`src/rtl/pair_uart_printer.sv`:
```
// pair_uart_printer: prints (lhs, rhs) character pairs on a UART TX line, CR/LF after each last pair.
// Define PRINTER_PARITY_EN to insert an even-parity bit between data and stop.
module pair_uart_printer #(
  parameter int CLKS_PER_BIT = 104,
  parameter int FIFO_DEPTH   = 4
) (
  input  logic       clk,
  input  logic       rst,
  input  logic       in_valid,
  output logic       in_ready,
  input  logic [7:0] in_lhs,
  input  logic [7:0] in_rhs,
  input  logic       in_last,
  output logic       tx,
  output logic       busy,
  output logic       line_done
);
  localparam int AW = $clog2(FIFO_DEPTH);
  localparam int CW = AW + 1;
  typedef enum logic [2:0] {IDLE, LHS, RHS, CR, LF} p_state_t;
`ifdef PRINTER_PARITY_EN
  typedef enum logic [2:0] {S_IDLE, START, DATA, PARITY, STOP} s_state_t;
`else
  typedef enum logic [2:0] {S_IDLE, START, DATA, STOP} s_state_t;
`endif
  logic [16:0] mem [FIFO_DEPTH];
  logic [16:0] hold;
  logic [AW-1:0] wr_ptr, rd_ptr;
  logic [CW-1:0] count;
  logic full, empty, push, pop;
  p_state_t p_state, p_next;
  s_state_t s_state, s_next;
  logic [15:0] cnt;
  logic [2:0] idx;
  logic [7:0] sh, cur_byte;
  logic start, bit_end, byte_done;
  assign full = count == CW'(FIFO_DEPTH);
  assign empty = count == '0;
  assign in_ready = !full;
  assign pop = p_state == IDLE && !empty;
  // a pop frees a slot in the same edge, so a full FIFO still takes a push then
  assign push = in_valid && (!full || pop);
  assign busy = !empty || p_state != IDLE;
  always_ff @(posedge clk)
    if (push) mem[wr_ptr] <= {in_last, in_lhs, in_rhs};
  always_ff @(posedge clk) begin
    if (rst) begin
      wr_ptr <= '0;
      rd_ptr <= '0;
      count <= '0;
    end else begin
      if (push) wr_ptr <= wr_ptr + AW'(1);
      if (pop) begin
        rd_ptr <= rd_ptr + AW'(1);
        hold <= mem[rd_ptr];
      end
      count <= count + CW'(push) - CW'(pop);
    end
  end
  always_ff @(posedge clk)
    if (rst) p_state <= IDLE;
    else p_state <= p_next;
  always_comb begin
    p_next = p_state;
    case (p_state)
      IDLE: p_next = empty ? IDLE : LHS;
      LHS: p_next = byte_done ? RHS : LHS;
      RHS: p_next = byte_done ? (hold[16] ? CR : IDLE) : RHS;
      CR: p_next = byte_done ? LF : CR;
      LF: p_next = byte_done ? IDLE : LF;
      default: p_next = IDLE;
    endcase
  end
  assign line_done = p_state == LF && byte_done;
  assign cur_byte = p_state == LHS ? hold[15:8] : p_state == RHS ? hold[7:0] : p_state == CR ? 8'h0D : 8'h0A;
  assign start = p_state != IDLE && s_state == S_IDLE;
  assign bit_end = cnt == '0;
  assign byte_done = s_state == STOP && bit_end;
  always_ff @(posedge clk)
    if (rst) s_state <= S_IDLE;
    else s_state <= s_next;
  always_comb begin
    s_next = s_state;
    case (s_state)
      S_IDLE: s_next = start ? START : S_IDLE;
      START: s_next = bit_end ? DATA : START;
`ifdef PRINTER_PARITY_EN
      DATA: s_next = bit_end && idx == 3'd7 ? PARITY : DATA;
      PARITY: s_next = bit_end ? STOP : PARITY;
`else
      DATA: s_next = bit_end && idx == 3'd7 ? STOP : DATA;
`endif
      STOP: s_next = bit_end ? S_IDLE : STOP;
      default: s_next = S_IDLE;
    endcase
  end
  always_comb begin
    tx = 1'b1;
    if (s_state == START) tx = 1'b0;
    if (s_state == DATA) tx = sh[idx];
`ifdef PRINTER_PARITY_EN
    if (s_state == PARITY) tx = ^sh;
`endif
  end
  always_ff @(posedge clk) begin
    if (rst) begin
      cnt <= '0;
      idx <= '0;
      sh <= '0;
    end else if (start) begin
      cnt <= 16'(CLKS_PER_BIT - 1);
      idx <= '0;
      sh <= cur_byte;
    end else if (s_state != S_IDLE) begin
      cnt <= bit_end ? 16'(CLKS_PER_BIT - 1) : cnt - 16'd1;
      if (s_state == DATA && bit_end) idx <= idx + 3'd1;
    end
  end
endmodule

```
`config.mk`:
```
export PLATFORM = asap7
export DESIGN_NAME = pair_uart_printer
export DESIGN_NICKNAME = d
export VERILOG_FILES = /design/src/rtl/pair_uart_printer.sv
export SDC_FILE = /design/constraint.sdc
export NUM_CORES = 1
export LEC_CHECK = 0
export BUFFER_PORTS_ARGS = -buffer_cell BUFx2_ASAP7_75t_R
export CAP_MARGIN = 20
export CORE_MARGIN = 1.2
export CORE_UTILIZATION = 60
export CORNER = BC
export DETAILED_ROUTE_END_ITERATION = 10
export GPL_ROUTABILITY_DRIVEN = 1
export PLACE_DENSITY = 0.83
export SYNTH_ARGS = -nofsm -noshare
export SYNTH_HDL_FRONTEND = slang
export SYNTH_SLANG_ARGS = --single-unit
```
`constraint.sdc`:
```
# times in ps, capacitances in fF
create_clock -name clk -period 750 [get_ports clk]
set_clock_uncertainty 15 [all_clocks]
set_input_delay 150 -clock clk [delete_from_list [all_inputs] [get_ports clk]]
set_output_delay 150 -clock clk [all_outputs]
set_load 3 [all_outputs]
```
# [Word level (Yosys, flattened, before mapping)]
# Memories as Yosys holds them, arrays and structs flattened. A register that Yosys moved wholly into a read port is not among the register bits.
# Cells that the tools add are included.
[word_totals] memories=1 out_inout_bits=4 mem_bits_rw=68 ff_bits=40
[memory_table] memory="mem" words=4 word_bits=17 rd=1 rd_ports_with_merged_regs=1 wr=1 line_no="26" text="logic [16:0] mem [FIFO_DEPTH];"
[op_classes] mux=24 eq_ne=9 n_bitwise=1 n_lt_le_gt_ge=1 reduce_logical=21 add_sub_neg=6
[ops] cell="16-bit zero test" n=1
[ops] cell="16-bit 2-to-1 mux" n=1
[ops] cell="8-bit 2-to-1 mux" n=2
[ops] cell="16-bit by 1-bit subtractor with 16-bit output (second input constant)" n=1
[ops] cell="3-bit one-hot mux with 5 select lines" n=1
[ops] cell="7-bit 2-to-1 mux" n=2
[ops] cell="3-bit by 2-bit equality test with 1-bit output (second input constant)" n=4
[ops] cell="2-bit 2-to-1 mux" n=5
[ops] cell="3-bit equality test (second input constant)" n=3
[ops] cell="3-bit zero test" n=3
[ops] cell="3-bit 2-to-1 mux" n=3
[ops] cell="1-bit 2-to-1 mux" n=8
[ops] cell="2-bit one-hot mux with 4 select lines" n=1
[ops] cell="1-bit logical AND" n=7
[ops] cell="3-bit by 1-bit equality test with 1-bit output (second input constant)" n=2
[ops] cell="3-bit nonzero test" n=2
[ops] cell="2-bit by 1-bit adder with 2-bit output (second input constant)" n=2
[ops] cell="3-bit by 4-bit less-than comparator with 1-bit output (second input constant)" n=1
[ops] cell="2-bit AND reduction" n=2
[ops] cell="3-bit by 1-bit adder with 3-bit output" n=1
[ops] cell="3-bit by 1-bit adder with 3-bit output (second input constant)" n=1
[ops] cell="1-bit binary-select mux with 3-bit select" n=1
[ops] cell="3-bit by 1-bit subtractor with 3-bit output" n=1
[ops] cell="1-bit zero test" n=2
[ops] cell="other kinds (4)" n=5

# [Depth between registers and ports, before layout]
# Gate-level depths: netlist (run 1).
[depth] depth_word=7 depth_mapped=10

# [Worst setup path before layout (run 1)]
# No wires, ideal clock.
[synth_timing] path_type="input to register" startpoint="input in_valid" endpoint="register count[2]" cell_stages=10 required_time_ps=720.0 path_buffers=2 setup_slack_ps=399.1 arrival_time_ps=320.8 cell_sequence="INVx1 > AO31x2 > BUFx2 > BUFx3 > OAI21x1 > AND2x2 > FAx1 > XNOR2x2 > XNOR2x2 > AND2x2"
[synth_between] elab_chain_len=3
[synth_rtl] item="start, declared" line_no="9" text="input logic in_valid,"
[synth_rtl] item="1-bit logical AND" line_no="42" text="assign push = in_valid && (!full || pop);"
[synth_rtl] item="3-bit by 1-bit adder with 3-bit output" line_no="57" text="count <= count + CW'(push) - CW'(pop);"
[synth_rtl] item="3-bit by 1-bit subtractor with 3-bit output" line_no="57"
[synth_rtl] item="end signal, assigned" line_no="57"
[synth_rtl] item="end, declared" line_no="29" text="logic [CW-1:0] count;"
# Every way passes these cells.
# A chain may end at the register's enable or synchronous reset.

# [Final worst setup path (run 1)]
[layout_timing] startpoint="register cnt[9]" endpoint="output line_done"
[layout_between] elab_chain_len=3
[layout_rtl] item="start, declared" line_no="33" text="logic [15:0] cnt;"
[layout_rtl] item="start signal, assigned" line_no="111" text="cnt <= 16'(CLKS_PER_BIT - 1);"
[layout_rtl] item="start signal, assigned" line_no="115" text="cnt <= bit_end ? 16'(CLKS_PER_BIT - 1) : cnt - 16'd1;"
[layout_rtl] item="16-bit zero test" line_no="77" text="assign bit_end = cnt == '0;"
[layout_rtl] item="1-bit logical AND" line_no="78" text="assign byte_done = s_state == STOP && bit_end;"
[layout_rtl] item="1-bit logical AND" line_no="74" text="assign line_done = p_state == LF && byte_done;"
[layout_rtl] item="end, declared" line_no="16" text="output logic line_done"
# Every way passes these cells.

==> results of run 1 <==
-- layout by cell type, fill, tap and decap left out, types with 2 or more instances in the layout --
master / n
OAI21x1: 3
BUFx3: 2
OA21x2: 51
AND3x1: 30
AND5x1: 5
NOR2x1: 9
AND4x1: 60
BUFx12: 5
DFFHQNx1: 123
BUFx10: 16
NAND2x1: 48
OR4x1: 18
OR3x1: 25
AO21x1: 61
XNOR2x2: 10
AND4x2: 4
AND2x2: 17
AOI21x1: 10
AND3x4: 2
BUFx24: 3
BUFx4f: 3
AOI211x1: 3
INVx3: 2
OA211x2: 49
OA31x2: 3
BUFx2: 24
INVx1: 109
AND5x2: 2
NAND3x1: 3
-- sequential cells by signal (all words and copies together) (netlist names) --
signal,cells
sh,8
wr_ptr,2
count,3
rd_ptr,2
hold,17
idx,3
p_state,3
cnt,16
s_state,2
mem,68
-- final timing paths --
check                           slack, ps        end  cells past startpoint      start
worst max-delay path                  351  line_done                      4     cnt[9]
worst min-delay path                   26      sh[3]                      1      sh[3]
worst max register to register        448  mem[1][8]                      4  wr_ptr[1]
worst min register to register         26      sh[3]                      1      sh[3]
-- critical path, stage by stage, from the launching register on --
cell and delay, ps:
DFFHQNx1 47, AND4x1 46, AND4x1 33, AND4x2 26, BUFx2 17
-- layer usage --
metal,GRT usage,vias up,share of wire
M7,0,-,0
M5,0.0223,0,0.015
M1,-,2430,-
M3,0.188,391,0.49
M4,0.0311,23,0.11
M6,0,0,0
M2,0.221,3360,0.39
-- final cells by class --
type,count,area (um2)
flip-flops and latches,124,36.2
clock inverters,3,0.262
fillers,700,48.2
clock buffers,29,6.27
well taps,88,2.57
multi-input cells,420,43.6
inverters,109,4.77
repair buffers,25,1.85
-- power breakdown --
group | leakage [nW] | switching (W) | total, W | internal (W)
sequential | 19.5 | 0.0000882 | 0.000534 | 0.000445
combinational | 33.5 | 0.000240 | 0.000504 | 0.000265
clock | 6.22 | 0.000108 | 0.000346 | 0.000237
-- logic make-up after synthesis --
kind of cell	share of synthesized area
buf+inv	0.104
flops	0.406
fa+ha+maj	0.00229
simple gates	0.254
compound gates	0.215
xor+xnor	0.0180
-- metrics by stage --
step                      setup WS, ps  power (W)  utilization  instances  cell area [um2]
after detailed placement           396    0.00104        0.619        766             89.0
after floorplan                    399    0.00101            -        709             89.1
final                              351    0.00138        0.664        798             95.5
after CTS                          352    0.00138        0.664        798             95.5
after global placement             398    0.00103        0.619        766             89.0
after global routing               343    0.00142        0.664        798             95.5
==> reports/metrics.yaml, run 1 <==
sta:
  tightest_slew_ps: 234
  fin_hold_ws_ps: 26.4
  relSlewSlack: 0.267
  rsz0062_at_grt: "no"
  finalCritPeriodShare: 0.532
  hold_viol: 0
  setup_tns_ps: 0
  fin_crit_ps: 399
  slew_viol_final: 0
  setup_viol: 0
  fmax_mhz: 2500
clocking:
  hold_buffers: 0
  numCtsBuffers: 17
  clk_path_buf_depth: 2
  clock-root-buffer: "BUFx4"
  tritoncts: "done"
  post_cts_resized: 0
  clk_latency_ps: 63
  post-cts-setup-buffer-count: 0
  clkSlewWorstSetupHoldPaths_ps: 11
  cts_sinks: 124
  htree_num_levels: 4
synth:
  synth-async-reset-ratio: 0
  syn-num-nets: 730
  synth-seq-area-share: 0.406
  yosysTopAreaCell: "DFFHQNx1"
  synth_top_cell_area_share: 0.406
  avgSynthCellArea_um2: 0.126
  ys_top_cells_by_area: "DFFHQNx1 41%, AND4x1 6.9%, OA211x2 6.4%"
  synth_flop_cell: "DFFHQNx1"
  synthesis.area_um2: 89.1
  ys_top_cells_by_count: "124 x DFFHQNx1, 109 x INVx1, 61 x AO21x1"
  synth.most_common_cell: "DFFHQNx1"
  synthCells: 709
  ys_seq_elements: 124
  ys_warn_count: 1
  ys_types: 33
floorplanning:
  rows: 44
  die_width_um: 14.6
  die_h_um: 14.6
  ios: 24
  dieArea_um2: 213
  start_util: 0.620
  core_area_um2: 144
drt:
  routed_wl_um: 1630
  vias: 6204
  wl_m2_um: 629
  drt_pass1_iterations: 4
  drtIter0Drc: 118
  routedWlPerCell_um: 2.05
  wl_m4_um: 183
  drtAntennaViolNets: 0
  m3WireLength_um: 795
  route.detailed.drc: 0
  vias_per_cell: 7.77
place:
  place.gp.congestion: 0.544
  io_buffers: 23
  dpl.hpwl_um: 1060
status:
  status: "complete, no violations"
min_path:
  min_path_type: "register to register"
flow_run:
  maxCapViolations: 0
global_route:
  gr-total-overflow: 0
  grt_use_total: 0.0951
  grt_pass1_wl_um: 2620
  grt_max_degree: 71
  grt_pass1_vias: 5521
worst_setup_path:
  start_kind: "register"
  crit_type: "register to primary output"
  cp.required_ps: 585
  path_max_fanout: 8
  cp.arrival_ps: 234
  crit_path_end_kind: "primary output"
finish:
  drive_gt1_frac: 0.283
  antennaDiodeCount: 0
  fin_nets: 718
  area_growth_pct: 7.22
power_and_ir_drop:
  power_density_nw_per_um2: 14500
  leakagePower_nw: 59.2
  peakVddDrop_mv: 3.15
(Power assumes the default switching activity.)
==> inputs of run 2 (changes only) <==
==> constraint.sdc (replaced) <==
# times in ps, capacitances in fF
create_clock -name clk -period 380 [get_ports clk]
set_clock_uncertainty 15 [all_clocks]
set_input_delay 76 -clock clk [delete_from_list [all_inputs] [get_ports clk]]
set_output_delay 76 -clock clk [all_outputs]
set_load 3 [all_outputs]
==> run 2 against run 1 <==
Against the previous run: utilization rose by 0.11 points; cell count rose by 0.38%; via count fell by 0.60%; worst hold slack got worse by 6.3 ps; total power rose by 97%; non-clock buffer count rose by 3; final area rose by 0.17%; critical endpoint unchanged; largest cell class unchanged.
==> reports/metrics.yaml, run 2 (same netlist as run 1, synthesis figures left out) <==
global_route:
  grt_max_degree: 71  # unchanged
  grt_use_total: 0.0957  # +0.000684
  grt_pass1_wl_um: 2650  # +1.2%
  grt_pass1_vias: 5500  # -0.38%
  gr-total-overflow: 0  # unchanged
worst_setup_path:
  rr_endpoint: "count[2]"
  ff2ff_path_depth: 8  # +4
  path_max_fanout: 8  # unchanged
  cp_top_family: "simple AND/OR/NAND/NOR gates"
  rrSetupSlack_ps: 90  # -359 ps
  path_common_cell: "AND4x1"
  cp.required_ps: 289  # -296 ps
  path_cells: "AND4x1, AND4x1, AND4x2, BUFx2"
  start_kind: "register"
  timing.rr.start: "p_state[0]"
  crit_path_end_kind: "primary output"
  crit_type: "register to primary output"
  cp_slowest_cell: "DFFHQNx1"
  cp.arrival_ps: 232  # -2 ps
  slowest_delay_ps: 48  # about the same
  crit_buf_inv: 1  # unchanged
floorplanning:
  dieArea_um2: 213  # unchanged
  die_width_um: 14.6  # unchanged
  core_area_um2: 144  # unchanged
  rows: 44  # unchanged
  die_h_um: 14.6  # unchanged
  ios: 24  # unchanged
  start_util: 0.620  # unchanged
clocking:
  cts_sinks: 124  # unchanged
  clock-root-buffer: "BUFx4"
  clkSlewWorstSetupHoldPaths_ps: 11  # about the same
  hold_buffers: 0  # unchanged
  htree_num_levels: 4  # unchanged
  post_cts_resized: 0  # unchanged
  tritoncts: "done"
  post-cts-setup-buffer-count: 0  # unchanged
  numCtsBuffers: 17  # unchanged
  clk_path_buf_depth: 2  # unchanged
  clk_latency_ps: 63  # about the same
place:
  dpl.hpwl_um: 1030  # -2.1%
  io_buffers: 23  # unchanged
  place.gp.congestion: 0.553  # +1.6%
  place_area_um2: 89.2  # +0.29%
sta:
  fin_crit_ps: 323
  setup_tns_ps: 0  # unchanged
  rsz0062_at_grt: "no"
  fin_hold_ws_ps: 20.1  # -6.31 ps
  slew_viol_final: 0  # unchanged
  relSlewSlack: 0.319  # +0.0514
  hold_viol: 0  # unchanged
  fmax_mhz: 3090
  tightest_slew_ps: 218  # -16.4 ps
  finalCritPeriodShare: 0.850
  setup_viol: 0  # unchanged
min_path:
  min-delay-start: "rst"
  min_path_type: "input port to register"
  holdPathStages: 2  # +1
  min_to: "wr_ptr[1]"
power_and_ir_drop:
  power_frac_seq: 0.371  # -0.015
  clkPwrFrac: 0.247  # -0.003
  leakagePower_nw: 59.4  # +0.34%
  power_density_nw_per_um2: 28500  # +97%
  total_power_w: 0.00273  # +97%
  switchingPower_w: 0.000864  # +98%
  share_comb_of_total_power: 0.382  # +0.018
  p_int_w: 0.00186  # +96%
  p_sw_frac: 0.317  # +0.00171
  peakVddDrop_mv: 6.89  # +120%
finish:
  area_growth_pct: 7.40
  largest_reg_flops: 68  # unchanged
  drive_gt1_frac: 0.286  # +0.00302
  top_register: "mem"
  finalInstanceArea_um2: 95.6  # +0.17%
  fin_nets: 721  # +0.42%
  antennaDiodeCount: 0  # unchanged
  largestRegisters: "mem: 68 flops, hold: 17 flops, cnt: 16 flops"
  final_cell_mix: "123 x DFFHQNx1, 109 x INVx1, 61 x AO21x1"
  layout_commonest_cell: "DFFHQNx1"
drt:
  routedWlPerCell_um: 2.04  # about the same
  drtAntennaViolNets: 0  # unchanged
  wl_m2_um: 632  # +0.48%
  m3WireLength_um: 795  # unchanged
  vias_per_cell: 7.70  # -0.97%
  vias: 6167  # -0.60%
  route.detailed.drc: 0  # unchanged
  wl_m4_um: 183  # unchanged
  routed_wl_um: 1640  # +0.31%
  drtIter0Drc: 224  # +90%
  drt_pass1_iterations: 4  # unchanged
status:
  status: "complete, no violations"
flow_run:
  maxCapViolations: 0  # unchanged
## run 2: layout make-up
cell class,instances,area [um2]
fillers,698,48.1
well taps,88,2.57
clock buffers,28,6.11
repair buffers,28,2.11
flip-flops and latches,124,36.2
multi-input cells,420,43.6
clock inverters,4,0.321
inverters,109,4.77
## run 2: per-layer routing
layer | part of all wire | GRT usage | vias up
M6 | 0 | 0 | 0
M1 | - | - | 2436
M7 | 0 | 0 | -
M5 | 0.015 | 0.0225 | 0
M4 | 0.11 | 0.0322 | 39
M3 | 0.49 | 0.189 | 387
M2 | 0.39 | 0.223 | 3305
## run 2: worst max-delay path by stage
stage	start	to	slack (ps)	cells after the start
2_1_floorplan	in_valid	count[2]	103	10
3_3_place_gp	p_state[0]	count[2]	94	8
3_5_place_dp	p_state[0]	count[2]	89	8
4_1_cts	cnt[9]	line_done	57	4
5_1_grt	cnt[9]	line_done	50	4
6_report	cnt[9]	line_done	57	4
## run 2: power groups by stage
stage	Sequential (W)	Combinational, W	Clock (W)
floorplan	0.00100	0.000997	0
global placement	0.00102	0.00101	0
detailed placement	0.00103	0.00103	0
CTS	0.00101	0.00103	0.000674
global route	0.00102	0.00108	0.000691
finish	0.00101	0.00104	0.000672
## run 2: through the flow
stage | util | instances | setup WS, ps
2_1_floorplan | - | 709 | 103
3_5_place_dp | 0.621 | 769 | 89.0
5_1_grt | 0.666 | 801 | 50.1
6_report | 0.666 | 801 | 56.8
4_1_cts | 0.666 | 801 | 57.1
3_3_place_gp | 0.621 | 769 | 94.2
## run 2: worst register-to-register path: cells and delay by family, from the launching register on
kind	cells	stage delay [ps]
compound gates	2	58
simple gates	3	71
flops	1	73
fa+ha+maj	1	17
xor+xnor	2	48
==> inputs of run 3 (changes only) <==
--- a/config.mk
+++ b/config.mk
@@ -10,6 +10,7 @@
 export CORE_MARGIN = 1.2
 export CORE_UTILIZATION = 60
 export CORNER = BC
+export CTS_BUF_LIST = BUFx4_ASAP7_75t_R BUFx8_ASAP7_75t_R BUFx16f_ASAP7_75t_R
 export DETAILED_ROUTE_END_ITERATION = 10
 export GPL_ROUTABILITY_DRIVEN = 1
 export PLACE_DENSITY = 0.83
==> run 3 against run 2 <==
Against the previous run: utilization grew 0.53 points; final area grew 0.79%; maximum frequency shrank 4.8%; global-route usage grew 0.18 points; sequential share of layout area shrank 0.30 points; combinational power is essentially flat; clock-buffer cell count shrank 5; cell count is the same; sequential power is essentially flat; register-to-register slack is essentially flat; non-clock buffer count is the same.
==> reports/metrics.yaml, run 3 (same netlist as run 1, synthesis figures left out) <==
finish:
  largest_reg_flops: 68  # unchanged
  area_growth_pct: 8.25
  antennaDiodeCount: 0  # unchanged
  layout_commonest_cell: "DFFHQNx1"
  fin_nets: 721  # unchanged
  drive_gt1_frac: 0.286  # unchanged
  top_register: "mem"
  final_cell_mix: "123 x DFFHQNx1, 109 x INVx1, 61 x AO21x1"
  largestRegisters: "mem: 68 flops, hold: 17 flops, cnt: 16 flops"
drt:
  wl_m2_um: 644  # +1.9%
  route.detailed.drc: 0  # unchanged
  m3WireLength_um: 834  # +4.9%
  wl_m4_um: 173  # -5.5%
  drtAntennaViolNets: 0  # unchanged
  vias_per_cell: 7.79  # +1.2%
  drt_pass1_iterations: 4  # unchanged
  drtIter0Drc: 155  # -31%
  routed_wl_um: 1680  # +2.4%
  routedWlPerCell_um: 2.09  # +2.4%
  vias: 6242  # +1.2%
global_route:
  grt_pass1_wl_um: 2690  # +1.5%
  grt_pass1_vias: 5490  # -0.18%
  gr-total-overflow: 0  # unchanged
  grt_max_degree: 71  # unchanged
  grt_use_total: 0.0976  # +0.00185
flow_run:
  maxCapViolations: 0  # unchanged
sta:
  worst_slack_ps: 40.4  # -16.4 ps
  setup_tns_ps: 0  # unchanged
  fmax_mhz: 2940  # -4.8%
  setup_viol: 0  # unchanged
  relSlewSlack: 0.296  # -0.0229
  rsz0062_at_grt: "no"
  fin_crit_ps: 340  # +16.4 ps
  hold_viol: 0  # unchanged
  slew_viol_final: 0  # unchanged
  tightest_slew_ps: 225  # +7.32 ps
  finalCritPeriodShare: 0.894  # +0.0432
place:
  place_ws_ps: 89.0  # unchanged
  io_buffers: 23  # unchanged
  place.gp.congestion: 0.553  # unchanged
  dpl.hpwl_um: 1030  # unchanged
power_and_ir_drop:
  power_frac_seq: 0.359  # -0.012
  share_comb_of_total_power: 0.371  # -0.011
  power_density_nw_per_um2: 29200  # +2.5%
  clkPwrFrac: 0.270  # +0.023
  switchingPower_w: 0.000898  # +3.9%
  p_sw_frac: 0.319  # +0.00184
  p_int_w: 0.00192  # +3.0%
  leakagePower_nw: 60.3  # +1.4%
  peakVddDrop_mv: 7.95  # +15%
worst_setup_path:
  crit_type: "register to primary output"
  start_kind: "register"
  path_max_fanout: 8  # unchanged
  rrSetupSlack_ps: 90  # about the same
  cp.arrival_ps: 249  # +16 ps
  crit_path_end_kind: "primary output"
  cp.required_ps: 289  # about the same
min_path:
  min_path_type: "input port to register"
clocking:
  clk_latency_ps: 80  # +17 ps
  clk_path_buf_depth: 2  # unchanged
  clkSlewWorstSetupHoldPaths_ps: 10  # about the same
  numCtsBuffers: 17  # unchanged
  hold_buffers: 0  # unchanged
  tritoncts: "done"
  cts_sinks: 124  # unchanged
  clock-root-buffer: "BUFx4"
  post-cts-setup-buffer-count: 0  # unchanged
  post_cts_resized: 0  # unchanged
  htree_num_levels: 4  # unchanged
floorplanning:
  start_util: 0.620  # unchanged
  dieArea_um2: 213  # unchanged
  die_h_um: 14.6  # unchanged
  die_width_um: 14.6  # unchanged
  core_area_um2: 144  # unchanged
  ios: 24  # unchanged
  rows: 44  # unchanged
status:
  status: "complete, no violations"
==> run 3: cell types whose count changed in the layout (fill, tap and decap cells not counted) <==
cell     previous run  this run
BUFx16f             0        19
BUFx10             16         0
BUFx12              5         0
INVx2               0         5
BUFx24              3         0
BUFx2              25        23
BUFx4               1         3
BUFx4f              1         0
BUFx8               0         1
==> run 3: power by group through the flow <==
stage | clock, W | sequential, W | combinational, W
2_1_floorplan | 0 | 0.00100 | 0.000997
3_3_place_gp | 0 | 0.00102 | 0.00101
3_5_place_dp | 0 | 0.00103 | 0.00103
4_1_cts | 0.000760 | 0.00101 | 0.00104
5_1_grt | 0.000781 | 0.00102 | 0.00108
6_report | 0.000759 | 0.00101 | 0.00104
==> run 3: worst paths after layout <==
path / start / to / cells past startpoint
setup reg to reg: p_state[0] / count[2] / 8
hold / removal: rst / wr_ptr[1] / 2
hold reg to reg: sh[3] / sh[3] / 1
setup / recovery: cnt[9] / line_done / 4
==> run 3: worst max-delay path, stage by stage (launching register included) <==
cell      delay [ps]
DFFHQNx1          48
AND4x1            45
AND4x1            32
AND4x2            26
BUFx2             17
==> run 3: final cells by class <==
| type | instances | area (um2) |
|---|---|---|
| flip-flops and latches | 124 | 36.2 |
| clock inverters | 9 | 0.612 |
| fillers | 688 | 47.3 |
| repair buffers | 28 | 2.11 |
| clock buffers | 23 | 6.58 |
| multi-input cells | 420 | 43.6 |
| well taps | 88 | 2.57 |
| inverters | 109 | 4.77 |
==> run 3: per-layer routing <==
metal	GRT usage	share of wire	vias to the layer above
M5	0.0196	0.013	0
M2	0.224	0.38	3388
M1	-	-	2436
M3	0.195	0.50	395
M4	0.0352	0.10	23
M6	0	0	0
M7	0	0	-
==> run 3: metrics by stage <==
step	std cells	total power, W	cell area (um2)	utilization	hold slack (ps)
6_report	801	0.00282	96.4	0.671	6.50
5_1_grt	801	0.00289	96.4	0.671	4.03
4_1_cts	801	0.00281	96.4	0.671	5.82
3_5_place_dp	769	0.00205	89.2	0.621	26.0
3_3_place_gp	769	0.00204	89.2	0.621	25.7
2_1_floorplan	709	0.00200	89.1	-	24.0
